$ cat src/rtl/uart_tx_fifo_pkg.sv
// Shared constants, state encoding and status-word helper for the buffered UART transmitter.
package uart_tx_fifo_pkg;

  localparam int UART_PARITY_NONE = 0;
  localparam int UART_PARITY_EVEN = 1;
  localparam int UART_PARITY_ODD  = 2;

  localparam logic [31:0] UART_STATUS_ADDR = 32'h0000_1004;

  typedef enum logic [2:0] {
    UART_ST_IDLE   = 3'd0,
    UART_ST_START  = 3'd1,
    UART_ST_DATA   = 3'd2,
    UART_ST_PARITY = 3'd3,
    UART_ST_STOP   = 3'd4
  } uartState_e;

  // Word returned to loads from UART_STATUS_ADDR.
  function automatic logic [31:0] uartStatusWord(input logic ovfIn, input logic busyIn,
                                                 input logic fullIn, input logic emptyIn,
                                                 input logic [7:0] lvlIn);
    return {20'd0, ovfIn, busyIn, fullIn, emptyIn, lvlIn};
  endfunction

endpackage

$ cat src/rtl/uart_tx_fifo_sync_fifo.sv
// Show-ahead synchronous FIFO with registered level/full/empty; pushes while full are ignored.
module sync_fifo #(
  parameter int WIDTH = 8,
  parameter int DEPTH = 16
) (
  input  logic                     clk,
  input  logic                     rstd,
  input  logic                     push,
  input  logic [WIDTH-1:0]         push_data,
  input  logic                     pop,
  output logic [WIDTH-1:0]         pop_data,
  output logic [$clog2(DEPTH):0]   level,
  output logic                     full,
  output logic                     empty
);

  localparam int AW = $clog2(DEPTH);
  localparam int LW = AW + 1;

  logic [WIDTH-1:0] mem_q [DEPTH];
  logic [AW-1:0]    wrPtr_q, rdPtr_q;
  logic [LW-1:0]    level_q, level_d;
  logic             full_q, empty_q;
  logic             pushOk, popOk;

  assign pushOk  = push && !full_q;
  assign popOk   = pop && !empty_q;
  assign level_d = level_q + LW'(pushOk) - LW'(popOk);

  always_ff @(posedge clk) begin
    if (pushOk) begin
      mem_q[wrPtr_q] <= push_data;
    end
  end

  // Pointers wrap naturally because DEPTH is a power of two.
  always_ff @(posedge clk or negedge rstd) begin
    if (!rstd) begin
      wrPtr_q <= '0;
      rdPtr_q <= '0;
      level_q <= '0;
      full_q  <= 1'b0;
      empty_q <= 1'b1;
    end else begin
      if (pushOk) wrPtr_q <= wrPtr_q + AW'(1);
      if (popOk)  rdPtr_q <= rdPtr_q + AW'(1);
      level_q <= level_d;
      full_q  <= (level_d == LW'(DEPTH));
      empty_q <= (level_d == '0);
    end
  end

  assign pop_data = mem_q[rdPtr_q];
  assign level    = level_q;
  assign full     = full_q;
  assign empty    = empty_q;

endmodule

$ cat src/rtl/uart_tx_fifo.sv
// Buffered UART transmitter: a FIFO feeds a frame FSM that serialises start, data, parity and stop bits.
module uart_tx_fifo
  import uart_tx_fifo_pkg::*;
#(
  parameter int CLKS_PER_BIT = 868,
  parameter int FIFO_DEPTH   = 16,
  parameter int DATA_BITS    = 8,
  parameter int PARITY       = UART_PARITY_NONE,
  parameter int STOP_BITS    = 1
) (
  input  logic                          clk,
  input  logic                          rstd,
  input  logic                          wr_en,
  input  logic [DATA_BITS-1:0]          wr_data,
  input  logic                          ovf_clr,
  output logic                          full,
  output logic                          empty,
  output logic [$clog2(FIFO_DEPTH):0]   level,
  output logic                          busy,
  output logic                          overflow,
  output logic                          uart_tx
);

  localparam int TW = $clog2(CLKS_PER_BIT);
  localparam int IW = $clog2(DATA_BITS);
  localparam logic [TW-1:0] BIT_LOAD = TW'(CLKS_PER_BIT - 1);

  if (CLKS_PER_BIT < 2) begin : g_badClks
    $error("uart_tx_fifo: CLKS_PER_BIT must be >= 2");
  end
  if (FIFO_DEPTH < 2 || (FIFO_DEPTH & (FIFO_DEPTH - 1)) != 0) begin : g_badDepth
    $error("uart_tx_fifo: FIFO_DEPTH must be a power of two >= 2");
  end
  if (DATA_BITS < 5 || DATA_BITS > 9) begin : g_badData
    $error("uart_tx_fifo: DATA_BITS must be in 5..9");
  end
  if (PARITY < 0 || PARITY > 2) begin : g_badParity
    $error("uart_tx_fifo: PARITY must be 0, 1 or 2");
  end
  if (STOP_BITS < 1 || STOP_BITS > 2) begin : g_badStop
    $error("uart_tx_fifo: STOP_BITS must be 1 or 2");
  end

  logic                 fifoPop, fifoFull, fifoEmpty;
  logic [DATA_BITS-1:0] fifoData;

  sync_fifo #(
    .WIDTH(DATA_BITS),
    .DEPTH(FIFO_DEPTH)
  ) uFifo (
    .clk       (clk),
    .rstd      (rstd),
    .push      (wr_en),
    .push_data (wr_data),
    .pop       (fifoPop),
    .pop_data  (fifoData),
    .level     (level),
    .full      (fifoFull),
    .empty     (fifoEmpty)
  );

  assign full  = fifoFull;
  assign empty = fifoEmpty;

  // Set wins over clear so a drop in the same cycle as ovf_clr is never lost.
  logic ovf_q;
  always_ff @(posedge clk or negedge rstd) begin
    if (!rstd) ovf_q <= 1'b0;
    else       ovf_q <= (ovf_q && !ovf_clr) || (wr_en && fifoFull);
  end
  assign overflow = ovf_q;

  uartState_e           state_q, state_d;
  logic [TW-1:0]        timer_q, timer_d;
  logic [IW-1:0]        bitIdx_q, bitIdx_d;
  logic [DATA_BITS-1:0] shift_q, shift_d;
  logic                 parity_q, parity_d;
  logic                 stopIdx_q, stopIdx_d;
  logic                 tx_q, tx_d;
  logic                 bitDone;

  assign bitDone = (timer_q == '0);

  always_ff @(posedge clk or negedge rstd) begin
    if (!rstd) begin
      state_q   <= UART_ST_IDLE;
      timer_q   <= '0;
      bitIdx_q  <= '0;
      shift_q   <= '0;
      parity_q  <= 1'b0;
      stopIdx_q <= 1'b0;
      tx_q      <= 1'b1;
    end else begin
      state_q   <= state_d;
      timer_q   <= timer_d;
      bitIdx_q  <= bitIdx_d;
      shift_q   <= shift_d;
      parity_q  <= parity_d;
      stopIdx_q <= stopIdx_d;
      tx_q      <= tx_d;
    end
  end

  always_comb begin
    state_d   = state_q;
    timer_d   = timer_q;
    bitIdx_d  = bitIdx_q;
    shift_d   = shift_q;
    parity_d  = parity_q;
    stopIdx_d = stopIdx_q;
    fifoPop   = 1'b0;
    if (state_q != UART_ST_IDLE && !bitDone) begin
      timer_d = timer_q - TW'(1);
    end
    unique case (state_q)
      UART_ST_IDLE: begin
        if (!fifoEmpty) begin
          fifoPop  = 1'b1;
          shift_d  = fifoData;
          parity_d = ^fifoData;
          timer_d  = BIT_LOAD;
          state_d  = UART_ST_START;
        end
      end
      UART_ST_START: begin
        if (bitDone) begin
          bitIdx_d = '0;
          timer_d  = BIT_LOAD;
          state_d  = UART_ST_DATA;
        end
      end
      UART_ST_DATA: begin
        if (bitDone) begin
          timer_d = BIT_LOAD;
          if (bitIdx_q == IW'(DATA_BITS - 1)) begin
            stopIdx_d = 1'b0;
            state_d   = (PARITY != UART_PARITY_NONE) ? UART_ST_PARITY : UART_ST_STOP;
          end else begin
            bitIdx_d = bitIdx_q + IW'(1);
            shift_d  = shift_q >> 1;
          end
        end
      end
      UART_ST_PARITY: begin
        if (bitDone) begin
          stopIdx_d = 1'b0;
          timer_d   = BIT_LOAD;
          state_d   = UART_ST_STOP;
        end
      end
      UART_ST_STOP: begin
        if (bitDone) begin
          timer_d = BIT_LOAD;
          if (stopIdx_q == 1'(STOP_BITS - 1)) begin
            if (!fifoEmpty) begin
              fifoPop  = 1'b1;
              shift_d  = fifoData;
              parity_d = ^fifoData;
              state_d  = UART_ST_START;
            end else begin
              state_d  = UART_ST_IDLE;
            end
          end else begin
            stopIdx_d = 1'b1;
          end
        end
      end
      default: state_d = UART_ST_IDLE;
    endcase
  end

  // Line level is decided from the upcoming state and registered so the pin never glitches.
  always_comb begin
    tx_d = 1'b1;
    busy = (state_q != UART_ST_IDLE);
    unique case (state_d)
      UART_ST_START:  tx_d = 1'b0;
      UART_ST_DATA:   tx_d = shift_d[0];
      UART_ST_PARITY: tx_d = (PARITY == UART_PARITY_ODD) ? ~parity_d : parity_d;
      default:        tx_d = 1'b1;
    endcase
  end

  assign uart_tx = tx_q;

endmodule

$ cat config.mk
export PLATFORM = asap7
export DESIGN_NAME = uart_tx_fifo
export DESIGN_NICKNAME = d
export VERILOG_FILES = /design/src/rtl/uart_tx_fifo_pkg.sv /design/src/rtl/uart_tx_fifo_sync_fifo.sv /design/src/rtl/uart_tx_fifo.sv
export SDC_FILE = /design/constraint.sdc
export NUM_CORES = 1
export LEC_CHECK = 0
export ABC_AREA = 1
export BUFFER_PORTS_ARGS = -buffer_cell BUFx2_ASAP7_75t_R
export CELL_PAD_IN_SITES_DETAIL_PLACEMENT = 2
export CELL_PAD_IN_SITES_GLOBAL_PLACEMENT = 2
export CORE_UTILIZATION = 34
export CORNER = TC
export DETAILED_ROUTE_END_ITERATION = 7
export PLACE_DENSITY = 0.71
export SETUP_SLACK_MARGIN = 10.0
export SYNTH_ARGS = -nofsm -noshare
export SYNTH_HDL_FRONTEND = slang
export SYNTH_SLANG_ARGS = --single-unit
$ cat constraint.sdc
# times in ps, capacitances in fF
create_clock -name clk -period 610 [get_ports clk]
set_clock_uncertainty 20 [all_clocks]
set_input_delay 30.5 -clock clk [delete_from_list [all_inputs] [get_ports clk]]
set_output_delay 30.5 -clock clk [all_outputs]
set_load 1 [all_outputs]
# Yosys cells after proc, flatten, opt, wreduce, memory -nomap -nowiden

Memory sizes are Yosys's and may differ from the RTL's.
Cells that the tools add are included.

Bitwise logic cells: 0
Equality and inequality tests: 16
Muxes and demuxes: 40
Add/sub/neg operators: 6
Shifts and indexed selects: 0
$lt $le $gt $ge: 0
Divide/modulo/power cells: 0
Reductions and logical operators: 22
$mul: 0

Operators by type and width:

| kind                    | number |
|---|---|
| $mux W8                 | 5 |
| $mux W10                | 3 |
| $mux W3                 | 10 |
| $pmux W8 S3             | 1 |
| $pmux W10 S2            | 1 |
| $pmux W3 S5             | 1 |
| $mux W1                 | 14 |
| $ne A2 B2 Y1 const B    | 7 |
| $eq A3 B2 Y1 const B    | 4 |
| $logic_not A10 Y1       | 1 |
| $reduce_and A5 Y1       | 2 |
| $sub A10 B1 Y10 const B | 1 |
| $reduce_bool A3 Y1      | 3 |
| $add A4 B1 Y4 const B   | 2 |
| $reduce_xor A8 Y1       | 1 |
| $eq A3 B1 Y1 const B    | 2 |
| $eq A3 B3 Y1 const B    | 2 |
| $pmux W1 S3             | 2 |
| $pmux W3 S2             | 1 |
| $add A5 B1 Y5           | 1 |
| $eq A5 B5 Y1 const B    | 1 |
| $logic_and A1 B1 Y1     | 5 |
| $logic_not A5 Y1        | 1 |
| $sub A5 B1 Y5           | 1 |
| other kinds (8)         | 12 |

Word-level logic and storage cells: 99
Output and inout port bits: 10
ROM bits: 0
RAM bits: 128
Flip-flop bits (word level): 43
Memories kept: 1
Latch bits: 0

Memory list:

| memory      | words | width | rd ports | clocked after Yosys merged registers in | wr ports | line                         | text |
|---|---|---|---|---|---|---|---|
| uFifo.mem_q | 16    | 8     | 1        | 0                                       | 1        | uart_tx_fifo_sync_fifo.sv:20 | `logic [WIDTH-1:0] mem_q [DEPTH];` |

# Longest topological paths before layout

Word-level depth: 7
Gate-level depth with buffers: 15

# Modules after synthesis

Synthesis repeated with hierarchy kept, for this count alone.

Cells, all modules: 973
Area total of the unflattened synthesis: 136.658 um2

Modules (own cells, without submodules):

| module       | area each (um2) | cells each | instances |
|---|---|---|---|
| sync_fifo    | 112.018         | 798        | 1 |
| uart_tx_fifo | 24.640          | 175        | 1 |

# Least setup slack after synthesis

Ideal clock, no wire load.

Path type: reg2reg
Start point: reg timer_q[6]
End point: reg uFifo.full_q (netlist: uFifo.full)
Arrival time: 409.6 ps
Clock period less this slack: 451.7 ps
Setup slack: 158.3 ps
Stages on the path, launching flop included: 16
Cell sequence: DFFASRHQNx1 AND4x1 NAND2x1 OR3x2 NAND2x2 NAND2x2 INVx1 AO21x1 NAND2x2 AND2x2 FAx1 OR3x1 AOI22x1 XOR2x2 INVx1 NOR2x1

Longest elaborated chain between the ends: 6

Ends and longest elaborated chain:

| item                       | line                         | text |
|---|---|---|
| from (decl)                | uart_tx_fifo.sv:74           | `logic [TW-1:0] timer_q, timer_d;` |
| from (signal assigned)     | uart_tx_fifo.sv:95           | `timer_q <= timer_d;` |
| $logic_not A10 Y1          | uart_tx_fifo.sv:82           | `assign bitDone = (timer_q == '0);` |
| $mux W1                    | uart_tx_fifo.sv:152          | `if (bitDone) begin` |
| $pmux W1 S2                | uart_tx_fifo.sv:115          | `unique case (state_q)` |
| $logic_and A1 B1 Y1        | uart_tx_fifo_sync_fifo.sv:27 | `assign popOk = pop && !empty_q;` |
| $sub A5 B1 Y5              | uart_tx_fifo_sync_fifo.sv:28 | `assign level_d = level_q + LW'(pushOk) - LW'(popOk);` |
| named net uFifo.level_d[4] | uart_tx_fifo_sync_fifo.sv:22 | `logic [LW-1:0] level_q, level_d;` |
| $eq A5 B5 Y1               | uart_tx_fifo_sync_fifo.sv:48 | `full_q <= (level_d == LW'(DEPTH));` |
| to (signal assigned)       | uart_tx_fifo_sync_fifo.sv:48 |  |
| to (decl)                  | uart_tx_fifo_sync_fifo.sv:23 | `logic full_q, empty_q;` |

The timed path passes the listed nets, and every way through them passes these cells.
A chain may end at the register's enable or synchronous reset.

# Final worst setup path

Start point: reg uFifo.rdPtr_q[0]
End point: reg tx_q (netlist: uart_tx)

Longest elaborated chain between the ends: 7

Ends and longest elaborated chain:

| item                   | line                                     | text |
|---|---|---|
| from (decl)            | uart_tx_fifo_sync_fifo.sv:21             | `logic [AW-1:0] wrPtr_q, rdPtr_q;` |
| from (signal assigned) | uart_tx_fifo_sync_fifo.sv:46             | `if (popOk) rdPtr_q <= rdPtr_q + AW'(1);` |
| $mem_v2 Z16 W8 *       | --                                       |  |
| $reduce_xor A8 Y1      | uart_tx_fifo.sv:120, uart_tx_fifo.sv:158 |  |
| $mux W1                | uart_tx_fifo.sv:117, uart_tx_fifo.sv:155 |  |
| $mux W1                | uart_tx_fifo.sv:154                      | `if (stopIdx_q == 1'(STOP_BITS - 1)) begin` |
| $mux W1                | uart_tx_fifo.sv:152                      |  |
| $pmux W1 S2            | uart_tx_fifo.sv:115                      |  |
| $pmux W1 S3 *          | uart_tx_fifo.sv:176                      | `unique case (state_d)` |
| named net tx_d         | uart_tx_fifo.sv:79                       | `logic tx_q, tx_d;` |
| to (signal assigned)   | uart_tx_fifo.sv:100                      | `tx_q <= tx_d;` |
| to (decl)              | uart_tx_fifo.sv:79                       |  |

Mark *: on every way through the listed nets, which the timed path passes. The rest lies on a longest branch. The select of a mux whose other input is x is not followed.

==> impl_metrics.toml <==
[global_route]
grt_pass1_wl_um = 4300
track_usage = 0.0752
grt_max_degree = 81
overflow = 0
grt_pass1_vias = 8069

[power]
report.power.total_w = 0.00155
power_density_nw_per_um2 = 11200
p_leak_nw = 109
ir_drop_v = 0.00294

[timing]
hold_viol_final = 0
whs_ps = 5.27
fin_crit_sh = 0.816
fmax_mhz = 2010
period_minus_slack_ps = 498
setup_viol = 0
slew_headroom = 0.418
finalWorstSetupSlack_ps = 112
rsz0062_at_grt = "no"
slew_viol_final = 0
worst_pin_slew_ps = 186
finalSetupTns_ps = 0

[min_path]
hold_path.class = "input port to flop"
min_to = "uFifo.mem_q[8][3]"
whs_path_depth = 4
worstHoldStart = "wr_data[3]"

[final_layout]
fill_cells = 2165
syn2layout_area_growth_pct = 8.06
finalNonFillerCells = 1191
fin_nets = 1049
drive_gt1_frac = 0.150
diodes = 0

[clock_network]
cts-root-buf = "BUFx4"
cts_resized = 0
cts_htree_levels = 4
clk_latency_ps = 89
clk_pin_slew_ps = 18
cts_buffer_depth = 2
cts_setup_buffers = 0
cts_buffers = 17
clkSinkCount = 170
cts_tree = "done"

[critical_path]
r2r_slack_ps = 112
critical_path_arrival_ps = 544
r2r-end = "uart_tx"
criticalPathCategory = "flop to flop"
rr_worst_depth = 13
cp-start-kind = "flop"
worstPathMaxFanout = 80
end_kind = "flop"
r2r-start = "uFifo.rdPtr_q[0]"
required_ps = 656

[floorplanning]
core-area_um2 = 372
die_area_um2 = 459
initial_utilization = 0.345
io_pins = 22
placement_rows = 71
die_h_um = 21.4
dieWidth_um = 21.4

[place]
gp_congestion = 0.550
place_ws_ps = 132
numPlacedInstances = 1128
portBuffers = 21
dp_hpwl_um = 1790

[synthesis]
avgSynthCellArea_um2 = 0.130
synthArstFlopShare = 0.247
synth_most_common_cell = "NOR2x1"
synth_area_leader_cell = "DFFHQNx1"
yosys-top-cells-area = "DFFHQNx1 29%, NOR2x1 14%, DFFASRHQNx1 12%, AO21x1 10%, OAI21x1 6.2%"
yosys_warnings = 1
synthTopCellsByCount = "199 x NOR2x1, 148 x AO21x1, 128 x DFFHQNx1"
ys_seq_area_frac = 0.415
synthFlopType = "DFFHQNx1"
synth_top_area_frac = 0.291
synthDistinctLibCells = 39
netlist_instances = 985
syn-cell-area_um2 = 128
synth_seq_cells = 170

[routing]
dr.pass1.iters = 4
drc_errors = 0
wl_um = 2720
drtIter0Drc = 166
wire_per_inst_um = 2.28
postRouteAntennaNets = 0
via_per_inst = 6.82
vias = 8123

[job]
maxCapViolations = 0

[outcome]
status = "finished clean"
==> flip-flops by register name, indices dropped and copies added (netlist names), 3 cells and up <==
register,cells
uFifo.level,5
bitIdx_q,3
timer_q,10
shift_q,8
uFifo.mem_q,128
uFifo.wrPtr_q,4
state_q,3
uFifo.rdPtr_q,4
==> critical path, stage by stage, from the launching register on <==
cell	delay [ps]
DFFASRHQNx1	75
BUFx10	48
OR2x2	54
AOI21x1	14
OAI21x1	14
NAND3x1	22
NAND2x1	20
XOR2x2	39
XOR2x1	24
XOR2x1	24
AOI21x1	15
AOI21x1	20
NOR2x1	18
OAI21x1	14
==> routing by layer <==
layer / share of wire / routed length [um] / track usage / vias up
M2: 0.43 / 1170 / 0.172 / 4672
M7: 0 / 0 / 0 / -
M5: 0.012 / 33 / 0.0145 / 0
M3: 0.52 / 1420 / 0.161 / 182
M4: 0.034 / 92 / 0.0167 / 30
M6: 0 / 0 / 0 / 0
M1: - / - / - / 3239
==> metrics by stage <==
step	instance area (um2)	util
after CTS	139	0.373
after global placement	130	0.350
after floorplan	130	-
final	139	0.373
after detailed placement	130	0.350
after global routing	139	0.373
==> cell usage in the layout (no fill, tap or decap), types with 4 or more instances in the layout <==
master,count
AND2x2,21
AND3x1,26
AO21x1,148
AO221x1,6
AOI211x1,8
AOI21x1,60
BUFx10,19
BUFx2,53
BUFx3,4
DFFASRHQNx1,42
DFFHQNx1,128
INVx1,95
INVx3,4
INVx6,5
NAND2x1,39
NAND2x2,5
NOR2x1,199
NOR3x1,4
OA21x2,10
OAI21x1,68
OR2x2,9
OR3x1,13
TIEHIx1,42
XOR2x2,14
==> how the worst max path moves through the flow <==
stage	end	from	slack (ps)
CTS	uFifo.full	timer_q[6]	128
detailed placement	uFifo.full	timer_q[6]	132
floorplan	uFifo.full	timer_q[6]	158
finish	uart_tx	uFifo.rdPtr_q[0]	112
global placement	uFifo.full	timer_q[6]	136
global route	uart_tx	uFifo.rdPtr_q[0]	101
==> final cells by class <==
class                           instances  area (um2)  share of cell area
Inverter                               99        4.49              0.0324
Clock inverter                          8        1.01             0.00726
Clock buffer                           24        5.28              0.0381
Tap cell                              142        4.14              0.0299
Timing Repair Buffer                   57        4.34              0.0313
Tie cell                               42        1.84              0.0133
Sequential cell                       170        53.2               0.384
Multi-Input combinational cell        649        64.3               0.464
==> kinds of logic (layout without fill, tap and decap cells) <==
group,Yosys count,in the layout,synth area share
compound gates,305,305,0.248
xor+xnor,17,17,0.0216
fa+ha+maj,1,1,0.00159
buf+inv,165,188,0.0835
flops,170,170,0.415
other cells,1,42,0.000341
simple gates,326,326,0.230
==> timing repair <==
item | CTS | global route
hold buffers | 30 | 1
setup endpoints to repair | 0 | 0
endpoints found under the hold margin | 173 | 1
==> report_power, final <==
part	internal, W	switching (W)
registers	0.000576	0.000121
clock network	0.000189	0.000137
logic	0.000278	0.000252
Note: power is estimated with default switching activity, not from simulation.
